### config.mk
export PLATFORM = asap7
export DESIGN_NAME = uart_cmd_parser
export DESIGN_NICKNAME = d
export VERILOG_FILES = /design/src/rtl/uart_cmd_parser.sv
export SDC_FILE = /design/constraint.sdc
export NUM_CORES = 1
export LEC_CHECK = 0
export ABC_AREA = 1
export BUFFER_PORTS_ARGS = -buffer_cell BUFx2_ASAP7_75t_R
export CORE_AREA = 1 1 18.2 18.4
export CORNER = TC
export DETAILED_ROUTE_END_ITERATION = 10
export DIE_AREA = 0 0 19.2 19.4
export GPL_ROUTABILITY_DRIVEN = 0
export PLACE_DENSITY = 0.73
export SLEW_MARGIN = 20
export SYNTH_ARGS = -nofsm -noshare
export SYNTH_HDL_FRONTEND = slang
export SYNTH_SLANG_ARGS = --single-unit
### constraint.sdc
# times in ps, capacitances in fF
create_clock -name clk_48mhz -period 810 [get_ports clk_48mhz]
set_clock_uncertainty 5 [all_clocks]
set_input_delay 81 -clock clk_48mhz [delete_from_list [all_inputs] [get_ports clk_48mhz]]
set_output_delay 81 -clock clk_48mhz [all_outputs]
set_load 0.5 [all_outputs]
### src/rtl/uart_cmd_parser.sv
// Line-oriented LED command parser between usb_uart's receive and transmit pipelines.
// It echoes each byte, buffers the line, and on CR applies r/g/b/c commands and replies OK, ER or a bare newline.
module uart_cmd_parser #(
    parameter int LINE_MAX = 16
) (
    input  logic       clk_48mhz,
    input  logic       reset,
    input  logic [7:0] rx_data,
    input  logic       rx_valid,
    output logic       rx_ready,
    output logic [7:0] tx_data,
    output logic       tx_valid,
    input  logic       tx_ready,
    output logic [2:0] led,
    output logic       cmd_strobe,
    output logic       err_strobe
);
    localparam int LW = $clog2(LINE_MAX + 1);
    localparam int IW = $clog2(LINE_MAX);
    localparam logic [LW-1:0] LEN_MAX = LW'(LINE_MAX);
    localparam logic [7:0] CR = 8'h0D;
    localparam logic [7:0] LF = 8'h0A;

    typedef enum logic [2:0] {RECV, ECHO, SCAN, COMMIT, REPLY} state_t;
    typedef enum logic [1:0] {RPL_NL, RPL_ER, RPL_OK} reply_t;

    // Valid/ready: a byte moves on an edge where valid && ready; tx_valid and tx_data
    // hold until tx_ready is seen, and rx_ready depends on state alone.
    state_t        state;
    reply_t        reply_kind;
    logic [7:0]    cur;
    logic [7:0]    line_buf [LINE_MAX];
    logic [LW-1:0] len;
    logic [LW-1:0] idx;
    logic          ovf;
    logic          bad;
    logic [2:0]    shadow;
    logic [2:0]    ridx;

    function automatic logic [7:0] reply_byte(reply_t kind, logic [2:0] i);
        case (i)
            3'd0:    reply_byte = LF;
            3'd1:    reply_byte = (kind == RPL_OK) ? 8'h4F : 8'h45;
            3'd2:    reply_byte = (kind == RPL_OK) ? 8'h4B : 8'h52;
            3'd3:    reply_byte = CR;
            default: reply_byte = LF;
        endcase
    endfunction

    assign rx_ready = (state == RECV);

    always_ff @(posedge clk_48mhz) begin
        if (reset) begin
            state      <= RECV;
            reply_kind <= RPL_NL;
            cur        <= 8'h00;
            len        <= '0;
            idx        <= '0;
            ovf        <= 1'b0;
            bad        <= 1'b0;
            shadow     <= 3'b000;
            ridx       <= 3'd0;
            led        <= 3'b000;
            tx_data    <= 8'h00;
            tx_valid   <= 1'b0;
            cmd_strobe <= 1'b0;
            err_strobe <= 1'b0;
        end else begin
            cmd_strobe <= 1'b0;
            err_strobe <= 1'b0;
            case (state)
                RECV: begin
                    if (rx_valid) begin
                        cur <= rx_data;
                        if (rx_data != LF) begin
                            state    <= ECHO;
                            tx_valid <= 1'b1;
                            tx_data  <= rx_data;
                            if (rx_data != CR) begin
                                if (len < LEN_MAX) begin
                                    line_buf[len[IW-1:0]] <= rx_data;
                                    len <= len + LW'(1);
                                end else begin
                                    ovf <= 1'b1;
                                end
                            end
                        end
                    end
                end
                ECHO: begin
                    if (tx_ready) begin
                        tx_valid <= 1'b0;
                        if (cur == CR) begin
                            state  <= SCAN;
                            idx    <= '0;
                            shadow <= led;
                        end else begin
                            state <= RECV;
                        end
                    end
                end
                SCAN: begin
                    if (idx == len) begin
                        state <= COMMIT;
                    end else begin
                        idx <= idx + LW'(1);
                        case (line_buf[idx[IW-1:0]])
                            8'h72:   shadow[2] <= ~shadow[2];
                            8'h67:   shadow[1] <= ~shadow[1];
                            8'h62:   shadow[0] <= ~shadow[0];
                            8'h63:   shadow    <= 3'b000;
                            default: bad       <= 1'b1;
                        endcase
                    end
                end
                COMMIT: begin
                    if (len == '0 && !ovf) begin
                        reply_kind <= RPL_NL;
                    end else if (ovf || bad) begin
                        reply_kind <= RPL_ER;
                        err_strobe <= 1'b1;
                    end else begin
                        reply_kind <= RPL_OK;
                        led        <= shadow;
                        cmd_strobe <= 1'b1;
                    end
                    len      <= '0;
                    ovf      <= 1'b0;
                    bad      <= 1'b0;
                    ridx     <= 3'd0;
                    tx_valid <= 1'b1;
                    tx_data  <= LF;
                    state    <= REPLY;
                end
                REPLY: begin
                    if (tx_valid && tx_ready) begin
                        // A bare-newline reply is one byte long; OK/ER replies are five.
                        if ((reply_kind == RPL_NL) || (ridx == 3'd4)) begin
                            tx_valid <= 1'b0;
                            state    <= RECV;
                        end else begin
                            ridx    <= ridx + 3'd1;
                            tx_data <= reply_byte(reply_kind, ridx + 3'd1);
                        end
                    end
                end
                default: state <= RECV;
            endcase
        end
    end
endmodule

Yosys cells after proc, flatten, opt, wreduce, memory -nomap -nowiden

Memories as Yosys holds them, arrays and structs flattened. A register that Yosys moved wholly into a read port is not among the register bits.
Index checks and enable logic that the tools add are counted.

Memory bits (writable): 128
Flip-flop bits (word level): 45
Input port bits: 12
Memories: 1
Output and inout port bits: 15
Logic and storage cells: 151

Memories:

| memory   | depth | bits a word | rd ports | clocked after Yosys merged registers in | write ports | RTL line | source |
|---|---|---|---|---|---|---|---|
| line_buf | 16    | 8           | 1        | 1                                       | 1           | 32       | `logic [7:0] line_buf [LINE_MAX];` |

Equality and inequality tests: 33
Bitwise gates (word level): 6
Reduce and logical (&&, ||, !) cells: 29
Magnitude comparators: 1
Mux-type cells: 62
$add $sub $neg: 3

Operators by type and width:

| operator                                             | number |
|---|---|
| two-way mux 5 bit                                    | 8 |
| two-way mux 3 bit                                    | 11 |
| equality test 8 x 7 -> 1 bit (second input constant) | 4 |
| two-way mux 8 bit                                    | 4 |
| AND reduction 5 bit                                  | 6 |
| case mux 8 bit (3 select lines)                      | 1 |
| case mux 7 bit (3 select lines)                      | 1 |
| two-way mux 1 bit                                    | 20 |
| != test 2 bit (second input constant)                | 10 |
| case mux 5 bit (2 select lines)                      | 2 |
| != test 8 x 4 -> 1 bit (second input constant)       | 2 |
| case mux 3 bit (5 select lines)                      | 1 |
| equality test 3 x 2 -> 1 bit (second input constant) | 4 |
| two-way mux 4 bit                                    | 3 |
| case mux 3 bit (2 select lines)                      | 2 |
| AND reduction 6 bit                                  | 2 |
| adder 5 x 1 -> 5 bit (second input constant)         | 2 |
| case mux 1 bit (2 select lines)                      | 5 |
| AND reduction 3 bit                                  | 3 |
| equality test 8 x 4 -> 1 bit (second input constant) | 1 |
| nonzero test 2 bit                                   | 4 |
| equality test 3 x 1 -> 1 bit (second input constant) | 2 |
| equality test 3 bit (second input constant)          | 2 |
| two-way mux 2 bit                                    | 3 |
| 21 further kinds                                     | 31 |

Longest topological paths before layout

Gate-level depths: netlist (run 1).

Depth in word-level cells: 8
Mapped depth: 16
Mapped depth without buffers: 14

Least setup slack after synthesis (run 1)

No wires, ideal clock.

Path kind: input to register
Start point: input rx_data[6]
End point: register tx_data[0]
Path buffers: 1
Data required time: 783.5 ps
Path slack: 449.4 ps
Library setup time: 21.5 ps
Arrival: 334.1 ps
Stages on the path: 9
Cell sequence: BUFx4f > OR4x1 > OR5x1 > NAND2x1 > AND2x2 > NOR2x2 > INVx4 > NAND2x1 > AOI21x1

Longest elaborated chain between the ends: 3

RTL lines:

| element                          | RTL line | source |
|---|---|---|
| from (decl)                      | 8        | `input logic [7:0] rx_data,` |
| != test 8 x 4 -> 1 bit           | 75       | `if (rx_data != LF) begin` |
| != test 2 x 1 -> 1 bit (no line) | --       |  |
| AND reduction 5 bit (no line)    | --       |  |
| to (signal assigned)             | 78       | `tx_data <= rx_data;` |
| to (signal assigned)             | 143      | `tx_data <= reply_byte(reply_kind, ridx + 3'd1);` |
| to (decl)                        | 11       | `output logic [7:0] tx_data,` |

Every way passes these cells.
A chain may end at the register's enable or synchronous reset.

==> results.py, run 1 <==
metrics = {
    "sta": {
        "setup_viol": 0,
        "fmax_mhz": 1940,
        "drv_slew": 0,
        "rsz0062_at_grt": "false",
        "hold_viol": 0,
        "min_period_over_period_pct": 63.6,
        "min_period_ps": 515,
        "setup_tns_ps": 0,
        "tightest_slew_ps": 234,
        "worst_slack_ps": 295,
        "relSlewSlack_pct": 27.0,
    },
    "drt": {
        "wl_m3_mm": 1.51,
        "post_drt_wl_per_cell_um": 2.15,
        "wl_m2_mm": 1.20,
        "drt_iter0_drc": 196,
        "post-route-drc-count": 0,
        "via_per_inst": 7.46,
        "dr_wl_m4_um": 202,
        "ant_nets": 0,
        "firstDrtPassIters": 6,
        "route.final.wire_length_mm": 2.95,
        "vias": 10200,
    },
    "placement": {
        "dp_cells": 1337,
        "dp_slack_ps": 252,
        "io_buffers": 26,
        "dp_hpwl_mm": 1.91,
    },
    "global_routing": {
        "grt.total_usage_pct": 9.86,
        "grt-ovfl-total": 0,
        "grt_max_degree": 50,
        "grt_pass1_vias": 9438,
        "grt_pass1_wl_mm": 4.73,
    },
    "clocking": {
        "clkLatencyLatePin_ps": 88,
        "htreeDepth": 4,
        "cts_sinks": 177,
        "cts_buffer_depth": 2,
        "postCtsHoldBufs": 0,
        "root_buffer": "BUFx4",
        "cts_buffers": 17,
        "cts_tree": "done",
        "cts_resized": 0,
        "postCtsSetupBuffers": 0,
        "clk_pin_slew_ps": 18,
    },
    "critical_path": {
        "start_kind": "flop",
        "cp.arrival_ps": 583,
        "end_kind": "flop",
        "critical_path.max_fanout": 39,
        "required_ps": 878,
        "critPathKind": "reg -> reg",
    },
    "layout": {
        "antenna_cells": 0,
        "final_common_cell": "NAND2x1",
        "layout.nets": 1242,
        "final_cell_mix": "209 x NAND2x1, 176 x DFFHQNx1, 150 x INVx1",
        "fin_util_pct": 55.2,
        "drive_above_1_share_pct": 12.4,
        "synthToLayoutAreaGrowth_pct": 2.52,
        "layout.cells.non_filler": 1371,
    },
    "synth": {
        "synth_area_sq_um": 160,
        "ys.flop_type": "DFFHQNx1",
        "synth_cell_types": 40,
        "postSynthAreaPerCell_sq_um": 0.126,
        "syn_inst": 1270,
        "syn_nets": 1282,
        "ys_async_sr_fraction_pct": 0,
        "synth_warnings": 1,
        "ys_ff_latch": 177,
        "seq_area_frac_synth_pct": 32.3,
    },
    "floorplanning": {
        "num_rows": 64,
        "fp.dieW_um": 19.2,
        "coreArea_sq_um": 297,
        "dieArea_sq_um": 372,
        "start_util_pct": 53.9,
        "io_pins": 27,
        "die_h_um": 19.4,
    },
    "pwr": {
        "p_leak_nw": 146,
        "p_per_area_mw_per_mm2": 3910,
        "seqPwrFrac_pct": 47.1,
        "combPwrFrac_pct": 17.4,
        "pwr-share-clk_pct": 35.5,
        "power_switching_uw": 188,
        "ir_drop_uv": 1520,
        "swShare_pct": 29.3,
        "intPower_uw": 452,
    },
    "flow_run": {
        "cap_violations": 0,
    },
    "outcome": {
        "status": "finished, final reports clean",
    },
    "worst_hold_path": {
        "worstHoldStart": "tx_ready",
        "hold_path.class": "in -> reg",
    },
}
synthesized netlist by cell type (all sizes together), types with 6 or more instances:
master    n  area share, %
OA21     22            1.4
BUF      99            5.6
AO21     94            5.1
OR3      10           0.55
AOI21    79            5.8
AND2     33            1.8
OAI21   131            9.6
NAND2   209             11
XOR2      6           0.60
DFFHQN  177             32
AND3     10           0.56
NAND3   138             14
NOR2     74            4.2
INV     156            4.4
AOI211    6           0.66
kinds of logic after synthesis:
logic type,Yosys count,share of synthesized area [%]
AO/OA/AOI/OAI,345,23.7
XOR/XNOR,6,0.602
buffers and inverters,255,10.0
flip-flops,177,32.3
AND/OR/NAND/NOR,487,33.4
flip-flops by register name, summed over array words and instances, names as in the netlist, 2 cells and up, named ones only:
signal and flops:
cur 8, idx 5, led 3, len 5, line_buf 128, reply_kind 2, ridx 3, shadow 3
state 3, tx_data 8
area by class of cell:
cell class              instances  area (sq um)
fillers                      1504           133
multi-input cells             838          92.2
flip-flops and latches        177          51.6
inverters                     156          7.00
clock buffers                  21          4.33
repair buffers                 40          3.82
well taps                     128          3.73
clock inverters                11          1.12
worst max-delay path, cell delays in order, from the launching register on:
cell and delay (ps):
DFFHQNx3 121, INVx3 105, NOR2x1 30, OAI21x1 21, AOI21x1 18, NAND2x1 27
NAND2x1 17, NAND2x1 25, INVx1 14, NAND2x1 14, OAI21x1 31, OAI21x1 22
NOR2x1 16, NOR2x1 12
per-layer routing:
layer / share of wire [%] / global-route usage, %
M7: 0 / 0
M6: 0 / 0
M5: 1.2 / 1.75
M4: 6.9 / 1.86
M3: 51 / 20.4
M2: 41 / 23.7
per-stage QoR:
step / total power, mW / instance area [sq um] / hold WS, ps
global placement: 0.420 / 158 / 47.1
detailed placement: 0.421 / 158 / 47.8
finish: 0.640 / 164 / 41.0
floorplan: 0.410 / 160 / 46.0
global route: 0.655 / 164 / 37.9
CTS: 0.641 / 163 / 37.0
power groups by stage:
stage	clock network, mW	logic [mW]	registers, mW
3_3_place_gp	0	0.109	0.311
2_1_floorplan	0	0.100	0.310
5_1_grt	0.236	0.117	0.302
3_5_place_dp	0	0.110	0.311
4_1_cts	0.229	0.110	0.302
6_report	0.227	0.111	0.302
final timing paths:
path / endpoint / cells past startpoint / slack [ps]
max: shadow[1]$_SDFFE_PP0P_ / 13 / 295
min: state[1]$_SDFFE_PP0P_ / 4 / 41
max reg2reg: shadow[1]$_SDFFE_PP0P_ / 13 / 295
min reg2reg: cur[3]$_SDFFE_PP0P_ / 1 / 47
Note: power is estimated with default switching activity, not from simulation.
==> inputs of run 2 (changes only) <==
==> constraint.sdc (replaced) <==
# times in ps, capacitances in fF
create_clock -name clk_48mhz -period 480 [get_ports clk_48mhz]
set_clock_uncertainty 5 [all_clocks]
set_input_delay 48 -clock clk_48mhz [delete_from_list [all_inputs] [get_ports clk_48mhz]]
set_output_delay 48 -clock clk_48mhz [all_outputs]
set_load 0.5 [all_outputs]
==> run 2 against run 1 <==
  * Power rose by 70%
  * Count of clock-buffer cells in the layout down 2
  * Sequential power is 69% higher
  * Cell area is 1.6% higher
  * Core utilization is 0.89 points higher
  * Maximum frequency increased by 14%
  * Cell count rose by 1.6%
  * Global-route usage grew 0.44 points
  * Worst hold slack got worse by 35 ps
  * Flip-flop and latch count unchanged
  * Setup slack got worse by 270 ps
  * Largest power group unchanged
==> results.py, run 2 (synthesis results as in run 1) <==
metrics = {
    "sta": {
        "rsz0062_at_grt": "false",
        "hold_viol": 0,
        "setup_viol": 0,
        "tightest_slew_ps": 225,
        "drv_slew": 0,
        "min_period_over_period_pct": 94.5,
        "setup_tns_ps": 0,
        "fmax_mhz": 2200,
        "min_period_ps": 454,
        "relSlewSlack_pct": 29.6,
    },
    "layout": {
        "layout.nets": 1264,
        "num-fill-cells": 1517,
        "final_cell_mix": "209 x NAND2x1, 176 x DFFHQNx1, 150 x INVx1",
        "final_common_cell": "NAND2x1",
        "drive_above_1_share_pct": 13.9,
        "final_area_sq_um": 166,
        "antenna_cells": 0,
        "largest_reg_flops": 128,
        "synthToLayoutAreaGrowth_pct": 4.17,
        "layout.cells.non_filler": 1393,
    },
    "floorplanning": {
        "num_rows": 64,
        "io_pins": 27,
        "start_util_pct": 53.9,
        "die_h_um": 19.4,
        "coreArea_sq_um": 297,
        "dieArea_sq_um": 372,
        "fp.dieW_um": 19.2,
    },
    "pwr": {
        "p_leak_nw": 149,
        "p_per_area_mw_per_mm2": 6530,
        "ir_drop_uv": 3050,
    },
    "critical_path": {
        "required_ps": 548,
        "end_kind": "flop",
        "worst-path-buf-inv": 2,
        "critPathSlowestCell": "DFFHQNx3",
        "crit_chain": "BUFx6f > OR2x2 > AOI21x1 > NOR2x1 > AOI21x1 > NAND2x1 > NAND2x1 > NOR2x1 > NAND2x1 > INVx1 > OAI21x1 > NOR2x1 > NOR2x1",
        "slowest_delay_ps": 76,
        "critPathKind": "reg -> reg",
        "cp.arrival_ps": 521,
        "cp_top_family": "simple AND/OR/NAND/NOR gates",
        "start_kind": "flop",
        "timing.critical_path.mode_cell": "NOR2x1",
        "critical_path.max_fanout": 79,
    },
    "outcome": {
        "status": "finished, final reports clean",
    },
    "clocking": {
        "htreeDepth": 4,
        "cts_buffers": 17,
        "clkLatencyLatePin_ps": 89,
        "cts_resized": 0,
        "clk_pin_slew_ps": 19,
        "cts_buffer_depth": 2,
        "root_buffer": "BUFx4",
        "cts_tree": "done",
        "cts_sinks": 177,
    },
    "placement": {
        "placed_area_sq_um": 160,
        "io_buffers": 26,
        "dp_cells": 1358,
        "dp_hpwl_mm": 2.03,
    },
    "flow_run": {
        "cap_violations": 0,
    },
    "drt": {
        "firstDrtPassIters": 4,
        "post-route-drc-count": 0,
        "vias": 10200,
        "via_per_inst": 7.34,
        "drt_iter0_drc": 215,
        "route.final.wire_length_mm": 3.06,
        "ant_nets": 0,
        "post_drt_wl_per_cell_um": 2.20,
    },
    "global_routing": {
        "grt_pass1_wl_mm": 4.92,
        "grt_pass1_vias": 9708,
        "grt_max_degree": 80,
        "grt.total_usage_pct": 10.3,
        "grt-ovfl-total": 0,
    },
    "worst_hold_path": {
        "hold_path.class": "in -> reg",
    },
}
run 2: changes by cell type in the layout (fill, tap and decap cells not counted), sizes merged:
cell,previous run,this run
INV,167,165
BUF,61,81
CKINVDC,0,4
run 2: what timing repair did:
action | in CTS | in global routing
hold buffers | 2 | 1
endpoints found under the hold margin | 2 | 1
setup buffers | 0 | 0
run 2: worst min-delay path, delay by kind of cell:
family / cells / cell delay, ps
AOI/OAI and AO/OA: 2 / 29
buffers and inverters: 2 / 33
run 2: through the flow:
step	hold WS, ps	power [mW]	setup WS (ps)	util, %
floorplan	46.0	0.692	136	-
global placement	47.1	0.712	72.2	53.9
detailed placement	48.0	0.714	68.5	53.9
CTS	0.261	1.09	68.5	56.1
global route	3.01	1.11	22.2	56.1
finish	5.62	1.09	26.4	56.1
run 2: worst paths after layout:
check                                    startpoint                endpoint  slack [ps]  depth (start not counted)
worst min register to register  cur[3]$_SDFFE_PP0P_     cur[3]$_SDFFE_PP0P_          48                          1
worst min-delay path                     rx_data[3]     cur[3]$_SDFFE_PP0P_           6                          4
worst max-delay path                           flop  shadow[1]$_SDFFE_PP0P_          26                         13
worst max register to register                 flop  shadow[1]$_SDFFE_PP0P_          26                         13
run 2: layout make-up:
cell class	instances	area, sq um	share of cell area, %
inverters	156	7.00	4.20
multi-input cells	838	92.2	55.4
clock inverters	13	2.35	1.41
flip-flops and latches	177	51.6	31.0
clock buffers	19	3.92	2.36
repair buffers	62	5.64	3.39
well taps	128	3.73	2.24
run 2: power breakdown:
part	total [mW]	internal [mW]	leakage [nW]	switching (mW)
sequential	0.509	0.491	38.8	0.0176
combinational	0.189	0.0707	103	0.119
clock	0.390	0.191	7.98	0.199
total	1.09	0.752	149	0.335
run 2: metal layers:
layer / global-route usage [%] / vias to the layer above / wire length, um
M1: - / 4074 / -
M3: 22.1 / 385 / 1600
M4: 2.26 / 27 / 216
M6: 0 / 0 / 0
M2: 24.1 / 5735 / 1210
M7: 0 / - / 0
M5: 1.16 / 0 / 29
==> inputs of run 3 (changes only) <==
--- a/config.mk
+++ b/config.mk
@@ -12,6 +12,7 @@
 export DETAILED_ROUTE_END_ITERATION = 10
 export DIE_AREA = 0 0 19.2 19.4
 export GPL_ROUTABILITY_DRIVEN = 0
+export GPL_TIMING_DRIVEN = 0
 export PLACE_DENSITY = 0.73
 export SLEW_MARGIN = 20
 export SYNTH_ARGS = -nofsm -noshare
==> run 3 against run 2 <==
  * Die area is the same
  * Cell count grew 4.4%
  * Sequential power is essentially flat
  * Maximum frequency grew 14%
  * Setup slack gained 54 ps
==> results.py, run 3 (synthesis results as in run 1) <==
metrics = {
    "sta": {
        "tightest_slew_ps": 136,
        "setup_viol": 0,
        "relSlewSlack_pct": 57.5,
        "timing.hold.ws_ps": 5.03,
        "hold_viol": 0,
        "fmax_mhz": 2500,
        "rsz0062_at_grt": "false",
        "worst_slack_ps": 80.8,
        "drv_slew": 0,
        "setup_tns_ps": 0,
        "min_period_over_period_pct": 83.2,
        "min_period_ps": 399,
    },
    "drt": {
        "post_drt_wl_per_cell_um": 2.44,
        "drt_iter0_drc": 193,
        "firstDrtPassIters": 4,
        "via_per_inst": 7.50,
        "post-route-drc-count": 0,
        "ant_nets": 0,
        "route.final.wire_length_mm": 3.55,
        "vias": 10900,
    },
    "outcome": {
        "status": "finished, final reports clean",
    },
    "placement": {
        "placed_area_sq_um": 165,
        "dp_cells": 1417,
        "dp_hpwl_mm": 2.66,
        "io_buffers": 19,
        "dp_slack_ps": 87.9,
    },
    "floorplanning": {
        "die_h_um": 19.4,
        "coreArea_sq_um": 297,
        "dieArea_sq_um": 372,
        "io_pins": 27,
        "fp.dieW_um": 19.2,
        "num_rows": 64,
        "start_util_pct": 53.9,
    },
    "global_routing": {
        "grt_pass1_vias": 9674,
        "grt.total_usage_pct": 11.8,
        "grt_pass1_wl_mm": 5.42,
        "grt_max_degree": 17,
        "grt-ovfl-total": 0,
    },
    "pwr": {
        "ir_drop_uv": 2530,
        "combPwrFrac_pct": 17.3,
        "p_leak_nw": 160,
        "finalPower_mw": 1.13,
        "pwr-share-clk_pct": 37.3,
        "swShare_pct": 28.8,
        "seqPwrFrac_pct": 45.4,
        "p_per_area_mw_per_mm2": 6550,
        "power_switching_uw": 324,
        "intPower_uw": 803,
    },
    "layout": {
        "final_common_cell": "NAND2x1",
        "fin_util_pct": 58.0,
        "largest_reg_flops": 128,
        "drive_above_1_share_pct": 17.7,
        "final_area_sq_um": 172,
        "final_cell_mix": "209 x NAND2x1, 177 x DFFHQNx1, 151 x INVx1",
        "layout.nets": 1325,
        "synthToLayoutAreaGrowth_pct": 7.76,
        "layout.cells.non_filler": 1454,
        "antenna_cells": 0,
    },
    "worst_hold_path": {
        "hold_path.class": "in -> reg",
    },
    "clocking": {
        "clk_pin_slew_ps": 20,
        "postCtsSetupBuffers": 0,
        "cts_resized": 0,
        "root_buffer": "BUFx4",
        "clkLatencyLatePin_ps": 88,
        "cts_buffer_depth": 2,
        "cts_tree": "done",
        "cts_buffers": 17,
        "htreeDepth": 4,
        "cts_sinks": 177,
    },
    "flow_run": {
        "cap_violations": 0,
    },
    "critical_path": {
        "ff2ff_setup_slack_ps": 81,
        "critPathSlowestCell": "DFFHQNx1",
        "start_kind": "flop",
        "cp.arrival_ps": 466,
        "critical_path.max_fanout": 7,
        "required_ps": 547,
        "timing.critical_path.mode_cell": "NAND2x1",
        "worst-path-buf-inv": 2,
        "cp_top_family": "simple AND/OR/NAND/NOR gates",
        "crit_chain": "NAND2x1 > NOR2x1 > INVx1 > AOI21x1 > NAND2x1 > INVx1 > NAND2x1 > OA211x2",
        "slowest_delay_ps": 72,
        "end_kind": "flop",
        "critPathKind": "reg -> reg",
    },
}
-- run 3: worst register-to-register path, stage delays in order, from the launching register on --
cell,delay (ps)
DFFHQNx1,72
NAND2x1,36
NOR2x1,30
INVx1,52
AOI21x1,34
NAND2x1,47
INVx1,46
NAND2x1,28
OA211x2,32
-- run 3: routing by layer --
layer | routed length [um] | vias to the layer above | global-route usage [%]
M4 | 343 | 44 | 2.63
M3 | 1720 | 627 | 22.9
M5 | 44 | 2 | 1.82
M6 | 0 | 0 | 0
M1 | - | 4196 | -
M7 | 0 | - | 0
M2 | 1440 | 6031 | 29.9
-- run 3: worst paths after layout --
| check | cells after the start | to | start |
|---|---|---|---|
| setup / recovery | 8 | idx[0]$_SDFFE_PP0P_ | state[0]$_SDFFE_PP0P_ |
| hold / removal | 3 | line_buf[4][1]$_DFFE_PP_ | rx_data[1] |
| setup reg to reg | 8 | idx[0]$_SDFFE_PP0P_ | state[0]$_SDFFE_PP0P_ |
| hold reg to reg | 1 | cur[3]$_SDFFE_PP0P_ | cur[3]$_SDFFE_PP0P_ |
-- run 3: power groups by stage --
stage	registers, mW	clock network, mW	logic, mW
global placement	0.527	0	0.191
finish	0.512	0.421	0.195
CTS	0.512	0.422	0.195
detailed placement	0.527	0	0.193
global route	0.512	0.435	0.205
floorplan	0.523	0	0.169
-- run 3: layout make-up --
class | instances | area [sq um]
timing repair buffer | 24 | 1.75
buffer | 99 | 9.03
tap | 128 | 3.73
clock buffer | 24 | 5.23
inverter | 156 | 6.98
fill | 1543 | 125
sequential | 177 | 51.6
clock inverter | 8 | 1.68
multi-input combinational | 838 | 92.2
-- run 3: timing repair --
action / CTS / global route
endpoints found under the setup margin: 0 / 0
hold buffers: 5 / 0
hold endpoints to repair: 29 / 0
